==> src/rtl/cam_capture.sv <==
// cam_capture: oversampled DVP camera capture into an RGB565 pixel FIFO stream.
// Ports: PCLK/PRESET clock+reset, cap_en enable, cam_pclk/cam_vsync/cam_href/cam_data
//   DVP inputs, pix_data/pix_sof/pix_eol/pix_valid/pix_ready output stream,
//   busy, frame_done pulse, sticky overflow. Define CAM_CAPTURE_STATS_EN to add
//   line_count/pixel_count outputs.
module cam_capture #(
  parameter int FIFO_DEPTH  = 16,
  parameter int SYNC_STAGES = 2
) (
  input  logic        PCLK,
  input  logic        PRESET,
  input  logic        cap_en,
  input  logic        cam_pclk,
  input  logic        cam_vsync,
  input  logic        cam_href,
  input  logic [7:0]  cam_data,
  output logic [15:0] pix_data,
  output logic        pix_sof,
  output logic        pix_eol,
  output logic        pix_valid,
  input  logic        pix_ready,
  output logic        busy,
  output logic        frame_done,
  output logic        overflow
`ifdef CAM_CAPTURE_STATS_EN
  ,
  output logic [11:0] line_count,
  output logic [11:0] pixel_count
`endif
);

  localparam int AW = $clog2(FIFO_DEPTH);

  typedef enum logic [1:0] {
    IDLE,
    WAIT_VSYNC,
    WAIT_FRAME,
    ACTIVE
  } state_t;

  // {pclk, vsync, href, data}
  logic [10:0] sync_q [SYNC_STAGES];
  logic [2:0]  last_q;

  always_ff @(posedge PCLK or posedge PRESET) begin
    if (PRESET) begin
      for (int i = 0; i < SYNC_STAGES; i++) sync_q[i] <= '0;
      last_q <= '0;
    end else begin
      sync_q[0] <= {cam_pclk, cam_vsync, cam_href, cam_data};
      for (int i = 1; i < SYNC_STAGES; i++) sync_q[i] <= sync_q[i-1];
      last_q <= sync_q[SYNC_STAGES-1][10:8];
    end
  end

  logic [10:0] s;
  logic        pclk_rise, vs_rise, vs_fall, hr_fall, hr_s;
  logic [7:0]  dat_s;

  assign s         = sync_q[SYNC_STAGES-1];
  assign hr_s      = s[8];
  assign dat_s     = s[7:0];
  assign pclk_rise = s[10] & ~last_q[2];
  assign vs_rise   = s[9] & ~last_q[1];
  assign vs_fall   = ~s[9] & last_q[1];
  assign hr_fall   = ~s[8] & last_q[0];

  state_t      state;
  logic        phase;
  logic [7:0]  hi_byte;
  logic        stg_valid;
  logic        stg_sof;
  logic [15:0] stg_data;
  logic        sof_pend;
  logic        push_req;
  logic [17:0] push_word;
`ifdef CAM_CAPTURE_STATS_EN
  logic [11:0] lc_q, pc_q;
  assign line_count  = lc_q;
  assign pixel_count = pc_q;
`endif

  always_ff @(posedge PCLK or posedge PRESET) begin
    if (PRESET) begin
      state      <= IDLE;
      busy       <= 1'b0;
      frame_done <= 1'b0;
      phase      <= 1'b0;
      hi_byte    <= '0;
      stg_valid  <= 1'b0;
      stg_sof    <= 1'b0;
      stg_data   <= '0;
      sof_pend   <= 1'b0;
      push_req   <= 1'b0;
      push_word  <= '0;
`ifdef CAM_CAPTURE_STATS_EN
      lc_q       <= '0;
      pc_q       <= '0;
`endif
    end else begin
      push_req   <= 1'b0;
      frame_done <= 1'b0;
      if (!cap_en) begin
        state     <= IDLE;
        busy      <= 1'b0;
        phase     <= 1'b0;
        stg_valid <= 1'b0;
        sof_pend  <= 1'b0;
      end else begin
        unique case (state)
          IDLE: state <= WAIT_VSYNC;
          WAIT_VSYNC: if (vs_rise) begin
            state <= WAIT_FRAME;
            busy  <= 1'b1;
          end
          WAIT_FRAME: if (vs_fall) begin
            state     <= ACTIVE;
            sof_pend  <= 1'b1;
            phase     <= 1'b0;
            stg_valid <= 1'b0;
`ifdef CAM_CAPTURE_STATS_EN
            lc_q      <= '0;
            pc_q      <= '0;
`endif
          end
          ACTIVE: begin
            if (vs_rise || hr_fall) begin
              // Flush the staged pixel as the line's last pixel
              phase     <= 1'b0;
              stg_valid <= 1'b0;
              if (stg_valid) begin
                push_req  <= 1'b1;
                push_word <= {stg_sof, 1'b1, stg_data};
`ifdef CAM_CAPTURE_STATS_EN
                lc_q      <= lc_q + 12'd1;
                pc_q      <= '0;
`endif
              end
              if (vs_rise) begin
                state      <= WAIT_FRAME;
                frame_done <= 1'b1;
              end
            end else if (pclk_rise && hr_s) begin
              phase <= ~phase;
              if (!phase) begin
                hi_byte <= dat_s;
              end else begin
                stg_valid <= 1'b1;
                stg_data  <= {hi_byte, dat_s};
                stg_sof   <= sof_pend;
                sof_pend  <= 1'b0;
                if (stg_valid) begin
                  push_req  <= 1'b1;
                  push_word <= {stg_sof, 1'b0, stg_data};
`ifdef CAM_CAPTURE_STATS_EN
                  pc_q      <= pc_q + 12'd1;
`endif
                end
              end
            end
          end
          default: state <= IDLE;
        endcase
      end
    end
  end

  logic [17:0]   mem [FIFO_DEPTH];
  logic [AW-1:0] wr_ptr, rd_ptr;
  logic [AW:0]   count;
  logic          full, pop, wr_ok;

  assign full      = (count == (AW+1)'(FIFO_DEPTH));
  assign pix_valid = (count != '0);
  assign pop       = pix_valid & pix_ready;
  // A pop in the same cycle frees the slot, so a full FIFO still accepts
  assign wr_ok     = push_req & (~full | pop);
  assign {pix_sof, pix_eol, pix_data} = pix_valid ? mem[rd_ptr] : '0;

  always_ff @(posedge PCLK) begin
    if (wr_ok) mem[wr_ptr] <= push_word;
  end

  always_ff @(posedge PCLK or posedge PRESET) begin
    if (PRESET) begin
      wr_ptr   <= '0;
      rd_ptr   <= '0;
      count    <= '0;
      overflow <= 1'b0;
    end else begin
      if (wr_ok) wr_ptr <= wr_ptr + 1'b1;
      if (pop)   rd_ptr <= rd_ptr + 1'b1;
      count <= count + {{AW{1'b0}}, wr_ok} - {{AW{1'b0}}, pop};
      if (!cap_en)
        overflow <= 1'b0;
      else if (push_req && !wr_ok)
        overflow <= 1'b1;
    end
  end

endmodule

==> config.mk <==
export PLATFORM = ihp-sg13g2
export DESIGN_NAME = cam_capture
export DESIGN_NICKNAME = d
export VERILOG_FILES = /design/src/rtl/cam_capture.sv
export SDC_FILE = /design/constraint.sdc
export NUM_CORES = 1
export LEC_CHECK = 0
export BUFFER_PORTS_ARGS = -buffer_cell sg13g2_buf_2
export CAP_MARGIN = 20
export CORE_MARGIN = 35
export CORE_UTILIZATION = 56
export CTS_BUF_LIST = sg13g2_buf_8
export DETAILED_ROUTE_END_ITERATION = 10
export PLACE_DENSITY = 0.79
export SLEW_MARGIN = 0
export SYNTH_ARGS = -nofsm -noshare
export SYNTH_HDL_FRONTEND = slang
export SYNTH_SLANG_ARGS = --single-unit
export TNS_END_PERCENT = 30
==> constraint.sdc <==
create_clock -name PCLK -period 2 [get_ports PCLK]
set_input_delay 0.1 -clock PCLK [delete_from_list [all_inputs] [get_ports PCLK]]
set_output_delay 0.1 -clock PCLK [all_outputs]
set_load 0.02 [all_outputs]
# Word-level counts from Yosys, hierarchy flattened
# Memory sizes are Yosys's and may differ from the RTL's.
# Index checks and enable logic that the tools add are counted.
# totals
inputBits	15
memories	1
ramBits	288
reg_bits	90
elab_cells	114
out_inout_bits	22
# op_classes
n_reduce_logical	16
addsub	4
n_eq_ne	17
n_mux	44
n_bitwise	14
# mem_list
name	words	width	rd	rd_clocked_by_memory_dff	wr	line	rtl
mem	16	18	1	0	1	168	logic [17:0] mem [FIFO_DEPTH];
# ops
operator	count
two-way mux 18 bit	6
two-way mux 1 bit	30
!= test 3 bit, second input constant	5
AND reduction 5 bit	3
adder 4 x 1 -> 4 bit, second input constant	2
two-way mux 2 bit	4
!= test 4 bit, second input constant	2
one-hot mux 2 bit (4 select lines)	1
NOT 1 bit	7
bitwise AND 1 bit	6
!= test 2 x 1 -> 1 bit, second input constant	3
one-hot mux 1 bit (2 select lines)	3
AND reduction 6 bit	1
adder 5 x 1 -> 5 bit	1
equality test 5 bit, second input constant	1
nonzero test 5 bit	1
subtractor 5 x 1 -> 5 bit	1
equality test 2 bit, second input constant	2
!= test 2 bit, second input constant	2
AND reduction 2 bit	2
AND reduction 4 bit	1
nonzero test 2 bit	2
!= test 3 x 1 -> 1 bit, second input constant	1
AND reduction 3 bit	1
6 further kinds	7

# Logic depth before layout (Yosys ltp)
# Gate-level depths: netlist of run 1.
# depth
ltp_word	8
ltp_mapped	8
mapped_depth_nobuf	5

# Least setup slack after synthesis of run 1
# OpenSTA, ideal clock, no wires.
# synth_timing
path_kind	reg2out
start	reg rd_ptr[0]
end	out pix_data[12]
required_time_ns	1.900
path_stages_with_launch	7
arrival_ns	1.012
path_slack_ns	0.888
path_buffers	3
path_cell_list	dfrbpq_1 -> buf_2 -> buf_8 -> buf_4 -> mux4_1 -> a21oi_1 -> a221oi_1
# synth_via
elab_chain_cells	2
# synth_lines
item	line	rtl
start, declared	169	logic [AW-1:0] wr_ptr, rd_ptr;
start signal, assigned	192	if (pop) rd_ptr <= rd_ptr + 1'b1;
memory (16 x 18 bit)	--	
two-way mux 18 bit	178	assign {pix_sof, pix_eol, pix_data} = pix_valid ? mem[rd_ptr] : '0;
end, declared	17	output logic [15:0] pix_data,
# No other way between the ends.

# Worst setup path after layout of run 1
# layout_timing
start	reg rd_ptr[0]
end	out pix_data[13]
# Same word-level chain as after synthesis.

==> results.json, run 1 <==
{
  "wl_metal4_um": 594,
  "rows": 61,
  "antenna_found_initial": 0,
  "total_power_mw": 17.6,
  "clockRootBuffer": "buf_8",
  "hold_violations": 0,
  "metal3WireLength_um": 22200,
  "gp_congestion": 0.489,
  "p_leak_nw": 1460,
  "fin_crit_sh": 0.937,
  "drv_fanout": 0,
  "hold_depth": 3,
  "cts_made_buffers": 57,
  "hold_path.class": "in2reg",
  "drt_wl_total_um": 49500,
  "first_iter_violations": 395,
  "worst_pin_slew_ps": 496,
  "wl_metal2_um": 26700,
  "avgSynthCellArea_um2": 28.2,
  "rsz0062_at_grt": "no",
  "antenna_left": 0,
  "final_nets": 1554,
  "design.die.area_um2": 94200,
  "max-slew-margin-rel": 0.802,
  "synth.area.top_cells": "dfrbpq_1 (59%), mux2_1 (20%), mux4_1 (8.7%)",
  "critical_path.max_fanout": 8,
  "regToRegSetupSlack_ps": 260,
  "via_per_inst": 6.11,
  "yosysTopAreaCellShare": 0.589,
  "yosys_most_used_dff": "dfrbpq_1",
  "top_layer": "Metal4",
  "cap_violations": 0,
  "setup_viol": 0,
  "antenna-diode-count": 0,
  "ir_worst_vdd_mv": 4.23,
  "die_h_um": 307,
  "overflow": 0,
  "stdcell_area_um2": 34700,
  "synth_comb_area_leader": "multiplexers",
  "htreeDepth": 3,
  "p_per_area_nw_per_um2": 507,
  "drive_above_1_share": 0.0943,
  "yosys_warnings": 1,
  "finalHoldWorstSlack_ps": 42.2,
  "place_ws_ps": 284,
  "io-pin-count": 37,
  "hp-start": "pix_ready",
  "fin_tns_setup_ps": 0,
  "min_to": "rd_ptr[1]",
  "cts_buffer_depth": 3,
  "drc": 0,
  "wire_per_inst_um": 32.2,
  "yosys.area_share.simple": 0.0330,
  "ys_ff_latch": 378,
  "synth.mux.area_fraction": 0.289,
  "critical_path_required_ps": 1900,
  "synth_xor_area_frac": 0.00369,
  "die_w_um": 307,
  "cp.arrival_ps": 1770,
  "yosysMostFrequentCell": "dfrbpq_1",
  "cp-end-kind": "output port",
  "dp_hpwl_um": 37100,
  "dpl.cell_count": 1468,
  "port_buffers": 36,
  "first_global_vias": 10500,
  "clk_latency_ps": 300,
  "route.vias.total": 9395,
  "grt_pass1_wl_um": 76500,
  "area_growth_pct": 10.5,
  "cts_tree": "done",
  "synth_cell_type_count": 39,
  "first_pass_iters": 5,
  "ys_seq_area_frac": 0.589,
  "synthTopCellsByCount": "dfrbpq_1 (378), mux2_1 (349), mux4_1 (72)",
  "postCtsSetupBuffers": 0,
  "numClockSinks": 378,
  "outcome": "finished clean",
  "cp-start-kind": "register",
  "syn-cell-area_um2": 31400,
  "finalClockSkew_ps": 8.83,
  "track_usage": 0.0686,
  "setup_ws_ps": 125,
  "crit_type": "reg2out",
  "tap_cells": 0,
  "r2r-start": "count[1]",
  "slew_viol_final": 0,
  "synth_compound_area_frac": 0.0232,
  "final_core_util": 0.636,
  "yosys.area.top_type": "dfrbpq_1",
  "core_um2": 54600,
  "timing.fmax_ghz": 0.533,
  "dpl_cell_area_um2": 33200,
  "timing.rr.end": "mem[4][5]",
  "netlist_instances": 1114,
  "period_minus_slack_ps": 1870,
  "initial_utilization": 0.576,
  "reg2reg_depth": 6,
  "path_clk_slew_ps": 30,
  "finalNonFillerCells": 1538,
  "grt_max_degree": 9
}
==> layout by cell type (no fill, tap or decap), types with 8 or more instances in the layout <==
master,count
dfrbpq_1,376
mux2_1,349
tiehi,288
buf_1,111
mux4_1,72
buf_2,63
buf_8,61
nor2_1,26
a21oi_1,26
nor2b_1,24
nand2_1,18
a221oi_1,17
dlygate4sd3_1,12
inv_1,10
nand3_1,9
o21ai_1,8
==> repair_timing <==
item / in CTS / in global routing
hold buffers: 12 / 0
endpoints found under the hold margin: 13 / 0
gates resized for setup: 1 / 1
setup endpoints to repair: 2 / 4
==> how the worst max path moves through the flow <==
stage	from	endpoint	slack, ps	depth (start not counted)
finish	rd_ptr[0]	pix_data[13]	130	7
global route	rd_ptr[0]	pix_data[13]	6	7
CTS	rd_ptr[2]	pix_data[14]	60	7
detailed placement	count[1]	mem[4][14]	280	6
global placement	rd_ptr[0]	pix_data[15]	290	7
floorplan	PRESET	busy	140	1
==> final cells by class <==
| class | count | area [um2] |
|---|---|---|
| clock buffers | 57 | 1340 |
| clock inverters | 1 | 18.1 |
| fillers | 2397 | 19800 |
| inverters | 11 | 72.6 |
| multi-input cells | 609 | 11000 |
| flip-flops and latches | 378 | 18500 |
| tie cells | 288 | 2090 |
| repair buffers | 194 | 1730 |
==> logic make-up (layout without fill, tap and decap cells) <==
| kind of cell | count (synthesis) | in the layout |
|---|---|---|
| buffers and inverters | 126 | 263 |
| other | 1 | 288 |
| muxes | 421 | 421 |
| and+or+nand+nor | 115 | 115 |
| AOI/OAI and AO/OA | 65 | 65 |
| xor gates and xnor gates | 8 | 8 |
| DFF | 378 | 378 |
==> power breakdown <==
group | internal [mW] | total, mW | switching, mW
sequential | 10.4 | 10.5 | 0.127
combinational | 1.96 | 3.23 | 1.28
clock | 2.11 | 3.89 | 1.78
total | 14.4 | 17.6 | 3.18
==> worst max-delay path: stages (launching register included) <==
cell	delay [ps]
dfrbpq_2	270
buf_1	270
buf_2	260
mux4_1	210
nor2b_1	100
a21oi_1	50
a221oi_1	160
buf_2	150
==> routing by layer <==
layer	vias to the layer above	global-route usage
Metal5	-	0
Metal4	0	0
Metal3	98	0.114
Metal2	4323	0.166
Metal1	4974	-
==> flip-flops by register name, summed over array words and instances, names as in the netlist, 2 cells and up <==
name / cells
count: 5
hi_byte: 8
last_q: 3
mem: 288
push_word: 18
rd_ptr: 4
s: 11
state: 2
stg_data: 16
sync_q: 11
wr_ptr: 4
Power figures use the tool's default switching activity.
==> run 2, diff against run 1 <==
--- a/config.mk
+++ b/config.mk
@@ -10,6 +10,6 @@
 export CORE_MARGIN = 35
-export CORE_UTILIZATION = 56
+export CORE_UTILIZATION = 62
 export CTS_BUF_LIST = sg13g2_buf_8
 export DETAILED_ROUTE_END_ITERATION = 10
-export PLACE_DENSITY = 0.79
+export PLACE_DENSITY = 0.83
 export SLEW_MARGIN = 0
==> constraint.sdc (replaced) <==
create_clock -name PCLK -period 2.1 [get_ports PCLK]
set_input_delay 0 -clock PCLK [delete_from_list [all_inputs] [get_ports PCLK]]
set_output_delay 0 -clock PCLK [all_outputs]
set_load 0.02 [all_outputs]
==> run 2 against run 1 <==
  * Global-route usage is 0.67 points higher
  * Register-to-register slack better by 170 ps
  * Power is 4.9% lower
  * Via count is 1.6% higher
  * Non-clock buffer count is 2 lower
  * Critical path type unchanged
  * Die area is 7.5% lower
  * Final cell count is 0.13% lower
  * Clock power is 5% lower
  * First-iteration DRC count is 23% higher
==> results.json, run 2 (synthesis gave the netlist of run 1 again) <==
{
  "outcome": "finished clean",
  "antenna-diode-count": 0,
  "crit_chain": "buf_1 > buf_1 > buf_1 > mux2_1 > nor2_1 > a221oi_1 > buf_2",
  "crit_type": "reg2out",
  "cts_tree": "done",
  "stdcell_area_um2": 34600,
  "timing.fmax_ghz": 0.556,
  "hold_path.class": "in2async",
  "top_regs": "mem x288, push_word x18, stg_data x16",
  "cp-start-kind": "register",
  "rows": 58,
  "period_minus_slack_ps": 1800,
  "tap_cells": 0,
  "num-fill-cells": 1962,
  "reg2reg_depth": 6,
  "first_pass_iters": 4,
  "first_iter_violations": 485,
  "fin_crit_sh": 0.856,
  "overflow": 0,
  "hold_violations": 0,
  "timing.rr.end": "mem[6][17]",
  "final_core_util": 0.702,
  "antenna_left": 0,
  "dpl_cell_area_um2": 33100,
  "ir_worst_vdd_mv": 6.69,
  "drc": 0,
  "cts_made_buffers": 57,
  "rsz0062_at_grt": "no",
  "via_per_inst": 6.21,
  "drive_above_1_share": 0.0820,
  "area_growth_pct": 10.2,
  "slowest_delay_ps": 330,
  "htreeDepth": 3,
  "finalHoldWorstSlack_ps": 58.5,
  "worst_pin_slew_ps": 501,
  "track_usage": 0.0753,
  "antenna_found_initial": 0,
  "clk_latency_ps": 300,
  "finalNonFillerCells": 1536,
  "crit_slowest_cell": "dfrbpq_1",
  "fin_tns_setup_ps": 0,
  "port_buffers": 36,
  "cp.arrival_ps": 1800,
  "final_nets": 1552,
  "final_common_cell": "dfrbpq_1",
  "largest_reg_flops": 288,
  "post_cts_resized": 0,
  "grt_pass1_wl_um": 76500,
  "drt_wl_total_um": 50000,
  "dpl.cell_count": 1465,
  "critical_path.max_fanout": 7,
  "design.die.area_um2": 87100,
  "drv_fanout": 0,
  "numClockSinks": 378,
  "die_h_um": 295,
  "io-pin-count": 37,
  "clockRootBuffer": "buf_8",
  "wire_per_inst_um": 32.6,
  "route.vias.total": 9543,
  "p_per_area_nw_per_um2": 484,
  "cp-end-kind": "output port",
  "finalClockSkew_ps": 15.8,
  "gp_congestion": 0.483,
  "grt_max_degree": 9,
  "setup_viol": 0,
  "regMostFlops": "mem",
  "core_um2": 49400,
  "dp_hpwl_um": 37600,
  "cts_buffer_depth": 3,
  "regToRegSetupSlack_ps": 430,
  "final_cell_mix": "dfrbpq_1 (378), mux2_1 (349), tiehi (288), buf_1 (125), mux4_1 (72)",
  "max-slew-margin-rel": 0.800,
  "first_global_vias": 10400,
  "initial_utilization": 0.637,
  "r2r-start": "count[1]",
  "die_w_um": 295,
  "path_clk_slew_ps": 30,
  "p_leak_nw": 1150,
  "critical_path_required_ps": 2100,
  "cp_common_cell": "buf_1",
  "slew_viol_final": 0,
  "cap_violations": 0
}
==> run 2: how the worst max path moves through the flow <==
| stage | start | end | slack (ps) | cells after the start |
|---|---|---|---|---|
| after global placement | push_req | mem[8][13] | 500 | 4 |
| after detailed placement | push_req | mem[9][10] | 450 | 4 |
| final | rd_ptr[2] | pix_data[14] | 300 | 7 |
| after CTS | rd_ptr[2] | pix_data[14] | 280 | 7 |
| after global routing | rd_ptr[2] | pix_data[8] | 170 | 7 |
| after floorplan | PRESET | busy | 340 | 1 |
==> run 2: through the flow <==
step,setup slack [ps],total power [mW]
floorplan,337,12.6
global placement,498,13.1
detailed placement,452,13.1
CTS,279,16.8
global route,167,17.2
finish,301,16.8
==> run 2: area by class of cell <==
| type | count | area [um2] | share of cell area |
|---|---|---|---|
| Clock buffer | 57 | 1340 | 0.0388 |
| Clock inverter | 1 | 18.1 | 0.000524 |
| Sequential cell | 378 | 18500 | 0.535 |
| Tie cell | 288 | 2090 | 0.0603 |
| Multi-Input combinational cell | 609 | 11000 | 0.316 |
| Timing Repair Buffer | 192 | 1640 | 0.0474 |
| Inverter | 11 | 72.6 | 0.00209 |
==> run 2: per-layer routing <==
layer   wire (um)  GRT usage
Metal5          0          0
Metal2      27200      0.185
Metal4        809   0.000688
Metal3      22000      0.121
==> run 2: where the power goes <==
part | total (mW) | switching [mW] | internal [mW]
Clock | 3.71 | 1.70 | 2.01
Combinational | 3.08 | 1.23 | 1.84
Sequential | 9.98 | 0.103 | 9.87
Total | 16.8 | 3.04 | 13.7
==> run 2: repair_timing <==
action	4_1_cts	5_1_grt
setup buffers	0	0
endpoints found under the hold margin	16	0
hold buffers	13	0
==> run 2: critical path: cells and delay by family (launching register included) <==
kind | cells | cell delay (ps)
mux | 1 | 200
buf+inv | 4 | 860
compound gates | 1 | 50
simple gates | 1 | 70
flops | 1 | 330
